===== src/rtl/regfile_access_ctrl.sv =====
// regfile_access_ctrl
// Sequences decode operand reads and write-back requests onto a dual-read /
// single-write register file with one-cycle registered read data. Writes take
// priority over reads. Writes to the PC index are turned into a one-cycle
// redirect strobe, because the register file does not hold the PC.
module regfile_access_ctrl #(
    parameter int DW      = 32,
    parameter int AW      = 4,
    parameter int PC_ADDR = 15
) (
    input  logic          clk,
    input  logic          reset,
    // operand read request from decode
    input  logic          op_valid,
    output logic          op_ready,
    input  logic [AW-1:0] op_ra,
    input  logic [AW-1:0] op_rb,
    // operand response
    output logic          opd_valid,
    input  logic          opd_ready,
    output logic [DW-1:0] opd_a,
    output logic [DW-1:0] opd_b,
    // write-back request
    input  logic          wb_valid,
    output logic          wb_ready,
    input  logic [AW-1:0] wb_addr,
    input  logic [DW-1:0] wb_data,
    // register file port
    output logic [AW-1:0] rf_a1,
    output logic [AW-1:0] rf_a2,
    output logic [AW-1:0] rf_a3,
    output logic [DW-1:0] rf_wd3,
    output logic          rf_we3,
    input  logic [DW-1:0] rf_rd1,
    input  logic [DW-1:0] rf_rd2,
    // PC redirect
    output logic          pc_wr_valid,
    output logic [DW-1:0] pc_wr_data
);

    localparam logic [AW-1:0] PC_IDX = AW'(PC_ADDR);

    typedef enum logic [1:0] {
        IDLE    = 2'd0,
        RD_WAIT = 2'd1,
        RESP    = 2'd2
    } state_t;

    state_t        state_q, state_d;
    logic [AW-1:0] ra_q, ra_d;
    logic [AW-1:0] rb_q, rb_d;
    logic          opd_valid_q, opd_valid_d;
    logic [DW-1:0] opd_a_q, opd_a_d;
    logic [DW-1:0] opd_b_q, opd_b_d;
    logic          pc_valid_q, pc_valid_d;
    logic [DW-1:0] pc_data_q, pc_data_d;

    logic wb_fire;
    logic wr_cycle;
    logic pc_cycle;
    logic rd_issue;

    // Write-back handshake decode; PC writes never reach the register file.
    assign wb_ready = (state_q != RD_WAIT);
    assign wb_fire  = wb_valid & wb_ready;
    assign wr_cycle = wb_fire & (wb_addr != PC_IDX);
    assign pc_cycle = wb_fire & (wb_addr == PC_IDX);

    // A read may only issue in IDLE on a cycle with no pending write-back.
    assign op_ready = (state_q == IDLE) & ~wb_valid;
    assign rd_issue = op_valid & op_ready;

    // Register file port drive. rf_a1 doubles as the write-qualifying address
    // during a write cycle; otherwise both read ports show the issuing or
    // latched read addresses. rf_we3 is held low while in reset.
    assign rf_we3 = wr_cycle & ~reset;
    assign rf_a3  = wb_addr;
    assign rf_wd3 = wb_data;
    assign rf_a1  = wr_cycle ? wb_addr : (rd_issue ? op_ra : ra_q);
    assign rf_a2  = rd_issue ? op_rb : rb_q;

    assign opd_valid   = opd_valid_q;
    assign opd_a       = opd_a_q;
    assign opd_b       = opd_b_q;
    assign pc_wr_valid = pc_valid_q;
    assign pc_wr_data  = pc_data_q;

    // Next-state logic: read sequencing, operand capture and PC strobe.
    always_comb begin
        state_d     = state_q;
        ra_d        = ra_q;
        rb_d        = rb_q;
        opd_valid_d = opd_valid_q;
        opd_a_d     = opd_a_q;
        opd_b_d     = opd_b_q;
        pc_valid_d  = 1'b0;
        pc_data_d   = pc_data_q;

        if (pc_cycle) begin
            pc_valid_d = 1'b1;
            pc_data_d  = wb_data;
        end

        unique case (state_q)
            IDLE: begin
                if (rd_issue) begin
                    ra_d    = op_ra;
                    rb_d    = op_rb;
                    state_d = RD_WAIT;
                end
            end
            RD_WAIT: begin
                // Read data registered at the end of the issue cycle is
                // present now; capture it into the response registers.
                opd_a_d     = rf_rd1;
                opd_b_d     = rf_rd2;
                opd_valid_d = 1'b1;
                state_d     = RESP;
            end
            RESP: begin
                if (opd_ready) begin
                    opd_valid_d = 1'b0;
                    state_d     = IDLE;
                end
            end
            default: begin
                opd_valid_d = 1'b0;
                state_d     = IDLE;
            end
        endcase
    end

    // State and output registers with synchronous reset.
    always_ff @(posedge clk) begin
        if (reset) begin
            state_q     <= IDLE;
            ra_q        <= '0;
            rb_q        <= '0;
            opd_valid_q <= 1'b0;
            opd_a_q     <= '0;
            opd_b_q     <= '0;
            pc_valid_q  <= 1'b0;
            pc_data_q   <= '0;
        end else begin
            state_q     <= state_d;
            ra_q        <= ra_d;
            rb_q        <= rb_d;
            opd_valid_q <= opd_valid_d;
            opd_a_q     <= opd_a_d;
            opd_b_q     <= opd_b_d;
            pc_valid_q  <= pc_valid_d;
            pc_data_q   <= pc_data_d;
        end
    end

endmodule


===== config.mk =====
export PLATFORM = asap7
export DESIGN_NAME = regfile_access_ctrl
export DESIGN_NICKNAME = d
export VERILOG_FILES = /design/src/rtl/regfile_access_ctrl.sv
export SDC_FILE = /design/constraint.sdc
export NUM_CORES = 1
export LEC_CHECK = 0
export ABC_AREA = 1
export BUFFER_PORTS_ARGS = -buffer_cell BUFx2_ASAP7_75t_R
export CORE_UTILIZATION = 54
export CORNER = BC
export CTS_BUF_LIST = BUFx4_ASAP7_75t_R BUFx8_ASAP7_75t_R
export DETAILED_ROUTE_END_ITERATION = 10
export GPL_TIMING_DRIVEN = 0
export PLACE_DENSITY = 0.86
export SLEW_MARGIN = 20
export SYNTH_ARGS = -nofsm -noshare
export SYNTH_HDL_FRONTEND = slang
export SYNTH_SLANG_ARGS = --single-unit

===== constraint.sdc =====
# times in ps, capacitances in fF
create_clock -name clk -period 337 [get_ports clk]
set_clock_uncertainty 5 [all_clocks]
set_input_delay 84.25 -clock clk [delete_from_list [all_inputs] [get_ports clk]]
set_output_delay 84.25 -clock clk [all_outputs]
set_load 0.5 [all_outputs]

==> impl_metrics.ini, run 1 <==
[placement]
place_hpwl_um = 1350
gp_congestion = 0.567
dp.cells = 906
placedInstanceArea_sq_um = 94.7
io_buffers = 256

[synthesis]
synth_cell_types = 21
ys_seq_area_share_pct = 42.8
avgSynthCellArea_sq_um = 0.130
synth_xor_xnor_area_share_pct = 0
synthAdderAreaFrac_pct = 0
synthTopCellsByCount = DFFHQNx1, INVx1, NAND2x1
synth_comb_area_leader = simple AND/OR/NAND/NOR gates
syn_nets = 679
synth_top_area_share_pct = 42.8
yosys.area.top_type = DFFHQNx1
ys_ff_latch = 108
synthSimpleGateAreaFrac_pct = 23.6
ys_top_cells_by_area = DFFHQNx1, OA211x2, NAND2x1, INVx1, OAI21x1
yosys_warnings = 1
synthMostInstantiatedCell = DFFHQNx1
async_flop_share_pct = 0
synth_cells = 566
synth-compound-area-share_pct = 18.0
syn_area_sq_um = 73.6
synth-main-ff-cell = DFFHQNx1

[timing]
period_share_pct = 88.9
worstMarginPinSlew_ps = 65.7
max_freq_mhz = 3340
finalHoldViolations = 0
fin_crit_ps = 300
slew_headroom_pct = 79.5
final-setup-viol-count = 0
drv_slew = 0
rsz0062_at_grt = no
tns_ps = 0

[floorplan]
start_util_pct = 55.9
fp.dieH_um = 13.7
die_area_sq_um = 187
chipWidth_um = 13.7
core_sq_um = 132
ios = 258
rows = 42

[clocking]
cts_root_buffer = BUFx4
cts_hold_buf = 0
tritoncts = built
clockBufferDepth = 2
h-tree-depth = 3
clock_sink_count = 108
clk_pin_slew_ps = 23
cts_setup_buffers = 0
postCtsResizedCells = 0
clk_latency_ps = 49
numCtsBuffers = 9

[pwr]
power_density_mw_per_mm2 = 10200
ir_worst_vdd_mv = 3.80
leakage_nw = 63.2
power.total_mw = 0.982

[routing]
wl_m2_um = 536
drtPass1Iterations = 3
drc_errors = 0
num_vias = 5526
dr_wl_m3_um = 715
vias_per_cell = 5.99
drt_wl_total_um = 1630
drt_iter0_drc = 99
dr_wl_m4_um = 199
ant_nets = 0
post_drt_wl_per_cell_um = 1.77

[final_layout]
nFillCells = 651
final_area_sq_um = 96.3
n_antenna_cell = 0
drive_gt1_share_pct = 55.4
nets = 946
instances_no_fill = 922
synthToLayoutAreaGrowth_pct = 30.9

[global_route]
grt_max_degree = 18
track_usage_pct = 10.5
gr-total-overflow = 0
grt_pass1_wl_um = 2490
grt_pass1_vias = 5483

[setup_path]
cp_max_fo = 5
cp-start-kind = flop
crit_arrival_ps = 210
reg2reg_slack_ps = 160
required_ps = 248
critPathCaptureType = primary output
critPathKind = reg2out

[job]
drv_cap = 0

[worst_hold_path]
hold_class = reg2reg

[run_status]
status = finished, final reports clean
metrics by stage:
stage | hold slack (ps) | setup WS (ps) | util [%]
floorplan | 38.3 | 71.2 | -
global placement | 39.1 | 46.6 | 71.9
detailed placement | 39.7 | 44.9 | 71.9
CTS | 40.1 | 37.3 | 73.2
global route | 39.6 | 29.0 | 73.2
finish | 40.7 | 37.4 | 73.2
flip-flops by register name, summed over array words and instances (netlist names):
register / count
pc_wr_valid: 1
opd_a: 32
pc_wr_data: 32
state_q: 2
opd_valid: 1
ra_q: 4
opd_b: 32
rb_q: 4
report_power, final:
part | total [mW] | internal, mW | switching [mW] | leakage [nW]
combinational | 0.195 | 0.109 | 0.0863 | 44.3
clock | 0.262 | 0.0946 | 0.167 | 1.24
sequential | 0.525 | 0.510 | 0.0149 | 17.7
placed cells by master, fill, tap and decap left out:
| master | netlist | layout |
|---|---|---|
| INVx2 | 2 | 2 |
| AND2x2 | 12 | 12 |
| BUFx2 | 50 | 306 |
| INVx1 | 106 | 106 |
| OA21x2 | 1 | 1 |
| INVx3 | 0 | 2 |
| AND2x4 | 20 | 20 |
| NOR2x1 | 24 | 24 |
| BUFx4f | 1 | 1 |
| OA211x2 | 65 | 65 |
| BUFx12f | 5 | 5 |
| OAI21x1 | 37 | 37 |
| BUFx4 | 0 | 10 |
| AND3x1 | 2 | 2 |
| NAND2x1 | 80 | 80 |
| AOI21x1 | 8 | 8 |
| NAND2x2 | 2 | 2 |
| DFFHQNx1 | 108 | 108 |
| AO21x1 | 4 | 4 |
| INVx4 | 0 | 2 |
| BUFx8 | 0 | 1 |
| BUFx3 | 5 | 5 |
| NAND3x1 | 5 | 5 |
| BUFx6f | 8 | 8 |
| NOR2x2 | 21 | 21 |
| INVx6 | 0 | 1 |
area by class of cell:
type	count	area [sq um]	share of cell area, %
tap	84	2.45	2.54
clock buffer	11	1.20	1.24
inverter	108	4.75	4.93
clock inverter	5	0.437	0.454
sequential	108	31.5	32.7
buffer	69	6.68	6.93
timing repair buffer	256	18.7	19.4
multi-input combinational	281	30.7	31.8
critical path, cell delays in order (launching register included):
cell	delay, ps
DFFHQNx1	53
NAND3x1	35
NOR2x1	28
NAND2x1	21
NAND2x1	8
BUFx2	14
final timing paths:
path,to,cells after the start,from
worst min-delay path,rb_q[0],2,rb_q[0]
worst max-delay path,rf_a2[2],5,state_q[1]
worst min register to register,rb_q[0],2,rb_q[0]
worst max register to register,pc_wr_data[12],7,state_q[1]
per-layer routing:
metal	GRT usage, %	vias up
M3	20.0	383
M4	5.16	178
M2	20.0	2716
M7	0	-
M1	-	2245
M6	0	2
M5	6.71	2
cell families (layout without fill, tap and decap cells):
logic type,Yosys count,after routing
simple gates,166,166
compound gates,115,115
buf+inv,177,449
flops,108,108
Note: power is estimated with default switching activity, not from simulation.
==> run 2: changes to the inputs <==
BUFFER_PORTS_ARGS = -buffer_cell BUFx4_ASAP7_75t_R   (was -buffer_cell BUFx2_ASAP7_75t_R)
==> run 2 against run 1 <==
Register-to-register slack improved by 3 ps. Largest cell class is now buffers. Clock power fell by 5%. Core utilization rose by 5.6 points. Combinational power rose by 20%. Cell area rose by 7.6%. Power rose by 2.4%.
==> impl_metrics.ini, run 2 (synthesized netlist as in run 1, its figures left out) <==
[setup_path]
crit_arrival_ps = 215
critPathCaptureType = primary output
cpMostUsedCell = NAND2x1
cp-start-kind = flop
regToRegStartpoint = state_q[1]
reg2reg_depth = 7
worstPathCellList = NAND3x1 > NOR2x1 > NAND2x1 > NAND2x1 > BUFx4
slowest_stage = DFFHQNx1
critPathKind = reg2out
critical_path.max_stage_delay_ps = 52
reg2reg_slack_ps = 163
r2r-end = pc_wr_data[13]
cp_max_fo = 5
cp_top_family = simple AND/OR/NAND/NOR gates
cp.depth = 5
path_buf_inv = 1
required_ps = 248

[clocking]
postCtsResizedCells = 0
clk_latency_ps = 49
cts_root_buffer = BUFx4
clockBufferDepth = 2
cts_hold_buf = 0
numCtsBuffers = 9
cts_setup_buffers = 0
clk_pin_slew_ps = 22
clock_sink_count = 108
tritoncts = built
h-tree-depth = 3

[run_status]
status = finished, final reports clean

[final_layout]
final_area_sq_um = 104
n_antenna_cell = 0
synthToLayoutAreaGrowth_pct = 40.9
final_cell_mix = BUFx4, DFFHQNx1, INVx1
instances_no_fill = 922
nets = 946
layout_commonest_cell = BUFx4
drive_gt1_share_pct = 55.4

[routing]
ant_nets = 0
drt_wl_total_um = 1700
drt_iter0_drc = 75
drtPass1Iterations = 3
vias_per_cell = 6.03
drc_errors = 0
post_drt_wl_per_cell_um = 1.84
num_vias = 5559

[global_route]
gr-total-overflow = 0
grt_pass1_vias = 5591
track_usage_pct = 11.2
grt_max_degree = 18
grt_pass1_wl_um = 2630

[timing]
period_share_pct = 90.2
finalHoldViolations = 0
rsz0062_at_grt = no
drv_slew = 0
slew_headroom_pct = 80.4
max_freq_mhz = 3290
tns_ps = 0
fin_crit_ps = 304
worstMarginPinSlew_ps = 62.7
final-setup-viol-count = 0

[placement]
gp_congestion = 0.566
place_hpwl_um = 1420
dp.cells = 906
io_buffers = 256
placedInstanceArea_sq_um = 102

[floorplan]
fp.dieH_um = 13.7
start_util_pct = 55.9
core_sq_um = 132
die_area_sq_um = 187
chipWidth_um = 13.7
ios = 258
rows = 42

[pwr]
ir_worst_vdd_mv = 3.83
leakage_nw = 71.7
power_density_mw_per_mm2 = 9710

[worst_hold_path]
min_from = rb_q[0]
holdPathEnd = rb_q[0]
holdPathStages = 2
hold_class = reg2reg

[job]
drv_cap = 0
==> run 2: cell types whose count changed in the layout (fill, tap and decap cells not counted), sizes merged <==
| cell | previous run | this run |
|---|---|---|
| INV | 113 | 114 |
| BUF | 336 | 335 |
==> run 2: through the flow <==
step	utilization [%]	power (mW)	hold slack (ps)	setup slack [ps]
2_1_floorplan	-	0.660	38.3	71.2
3_3_place_gp	77.6	0.777	39.1	40.1
5_1_grt	78.7	1.04	40.9	23.6
4_1_cts	78.7	1.01	40.1	30.9
6_report	78.7	1.01	40.1	33.0
3_5_place_dp	77.6	0.779	39.5	36.5
==> run 2: area by class of cell <==
| type | count | area [sq um] |
|---|---|---|
| sequential | 108 | 31.5 |
| multi-input combinational | 281 | 30.7 |
| fill | 658 | 28.0 |
| timing repair buffer | 256 | 26.1 |
| buffer | 69 | 6.68 |
| inverter | 108 | 4.75 |
| tap | 84 | 2.45 |
| clock buffer | 10 | 1.02 |
| clock inverter | 6 | 0.481 |
==> run 2: routing by layer <==
metal / vias up / share of wire [%] / track usage, % / wire, um
M7: - / 0 / 0 / 0
M6: 0 / 0 / 0 / 0
M5: 0 / 10 / 6.66 / 175
M4: 170 / 12 / 5.14 / 199
M3: 365 / 45 / 21.3 / 760
M2: 2779 / 33 / 22.5 / 562
M1: 2245 / - / - / -
==> run 2: worst min-delay path, cell delays in order (launching register included) <==
cell and delay [ps]:
DFFHQNx1 37, AO21x1 14, AOI21x1 7
==> run 2: worst max path at each step <==
stage	slack [ps]	endpoint	startpoint
after floorplan	71	rf_a2[0]	op_valid
after global placement	40	rf_a2[3]	wb_valid
after detailed placement	36	rf_a2[1]	wb_valid
after CTS	31	rf_a2[0]	state_q[0]
after global routing	24	rf_a2[2]	state_q[0]
final	33	rf_a2[0]	state_q[0]
==> run 2: where the power goes <==
| group | internal [mW] | switching [mW] |
|---|---|---|
| logic | 0.147 | 0.0865 |
| registers | 0.510 | 0.0148 |
| clock network | 0.0816 | 0.166 |
==> run 3: changes to the inputs <==
CORE_ASPECT_RATIO = 0.9   (was unset)
MAX_ROUTING_LAYER = M5   (was unset)
==> run 3 against run 2 <==
Sequential power barely moved. Fmax down 0.21%. Highest routed layer unchanged. Critical path depth did not move. Power up 2.0%. Critical endpoint is now rf_a2[3]. Routed wire length fell by 0.12%. Sequential cell count unchanged. First-iteration DRC count up 130%. Clock-buffer cell count rose by 3. Clock power is 8.1% higher. Register-to-register slack got worse by 2 ps. Via count rose by 0.81%. Worst hold slack barely moved.
==> impl_metrics.ini, run 3 (synthesized netlist as in run 1, its figures left out) <==
[final_layout]
final_cell_mix = BUFx4, DFFHQNx1, INVx1
nFillCells = 629
synthToLayoutAreaGrowth_pct = 41.0
n_antenna_cell = 0
drive_gt1_share_pct = 55.4
final_area_sq_um = 104
layout_commonest_cell = BUFx4
nets = 946

[global_route]
track_usage_pct = 14.4
gr-total-overflow = 0
grt_max_degree = 17
grt_pass1_wl_um = 2640
grt_pass1_vias = 5505

[routing]
drc_errors = 0
vias_per_cell = 6.10
drtPass1Iterations = 3
drt_iter0_drc = 172
drt_wl_total_um = 1690
num_vias = 5604
ant_nets = 0
post_drt_wl_per_cell_um = 1.85

[floorplan]
ios = 258
fp.dieH_um = 13.1
die_area_sq_um = 187
rows = 40
chipWidth_um = 14.3
core_sq_um = 132
start_util_pct = 55.6

[clocking]
numCtsBuffers = 9
clockBufferDepth = 2
clk_latency_ps = 50
tritoncts = built
clk_pin_slew_ps = 22
postCtsResizedCells = 0
h-tree-depth = 3
cts_hold_buf = 0
cts_root_buffer = BUFx4
cts_setup_buffers = 0
clock_sink_count = 108

[timing]
max_freq_mhz = 3280
layout_setup_ws_ps = 32.4
fin_hold_ws_ps = 40.1
period_share_pct = 90.4
fin_crit_ps = 305
slew_headroom_pct = 79.9
drv_slew = 0
worstMarginPinSlew_ps = 64.3
rsz0062_at_grt = no
finalHoldViolations = 0
tns_ps = 0
final-setup-viol-count = 0

[placement]
io_buffers = 256
placedInstanceArea_sq_um = 102
gp_congestion = 0.644
pre_cts_ws_ps = 38.9
place_hpwl_um = 1410

[setup_path]
critPathCaptureType = primary output
reg2reg_depth = 7
critPathKind = reg2out
cp_max_fo = 5
r2r-end = pc_wr_data[13]
regToRegStartpoint = state_q[1]
cp-start-kind = flop
crit_arrival_ps = 215
required_ps = 248
reg2reg_slack_ps = 161

[worst_hold_path]
min_from = rb_q[3]
hold_class = reg2reg
holdPathStages = 2
holdPathEnd = rb_q[3]

[pwr]
power_density_mw_per_mm2 = 9890
ir_worst_vdd_mv = 3.51
power.total_mw = 1.03
leakage_nw = 71.9

[job]
drv_cap = 0

[run_status]
status = finished, final reports clean
run 3: changes by cell type in the layout (fill, tap and decap cells not counted):
cell,before,now
INVx5,0,1
INVx3,1,0
BUFx4,266,267
INVx6,1,0
INVx4,2,1
BUFx8,0,2
INVx2,4,3
run 3: per-stage QoR:
step                      utilization [%]  cells
after floorplan                         -    566
after global placement               77.1    902
after detailed placement             77.1    902
after CTS                            78.4    918
after global routing                 78.4    918
final                                78.4    918
run 3: worst max-delay path by stage:
stage,to,from
3_3_place_gp,rf_a2[3],wb_valid
4_1_cts,rf_a2[3],state_q[0]
3_5_place_dp,rf_a2[3],wb_valid
5_1_grt,rf_a2[3],state_q[0]
6_report,rf_a2[3],state_q[1]
2_1_floorplan,rf_a2[0],op_valid
run 3: metal layers:
layer / wire (um) / up-vias / global-route usage [%]
M3: 761 / 390 / 21.2
M1: - / 2245 / -
M6: 0 / 0 / -
M5: 139 / 0 / 4.67
M4: 177 / 169 / 5.68
M2: 615 / 2800 / 22.6
M7: 0 / - / -
run 3: area by class of cell:
type	count	area, sq um	share of cell area, %
plain buffers	69	6.68	6.43
clock buffers	13	1.47	1.42
clock inverters	3	0.248	0.239
inverters	108	4.75	4.58
multi-input cells	281	30.7	29.6
flip-flops and latches	108	31.5	30.3
well taps	80	2.33	2.25
repair buffers	256	26.1	25.2
run 3: where the power goes:
part	leakage, nW	total [mW]	internal [mW]	switching (mW)
Combinational	52.9	0.234	0.147	0.0867
Sequential	17.7	0.525	0.510	0.0149
Clock	1.32	0.268	0.110	0.158
Total	71.9	1.03	0.767	0.259
run 3: critical path: stages, from the launching register on:
cell and delay (ps):
DFFHQNx1 53, NAND3x1 34, NOR2x1 28, NAND2x1 22
NAND2x1 8, BUFx4 19
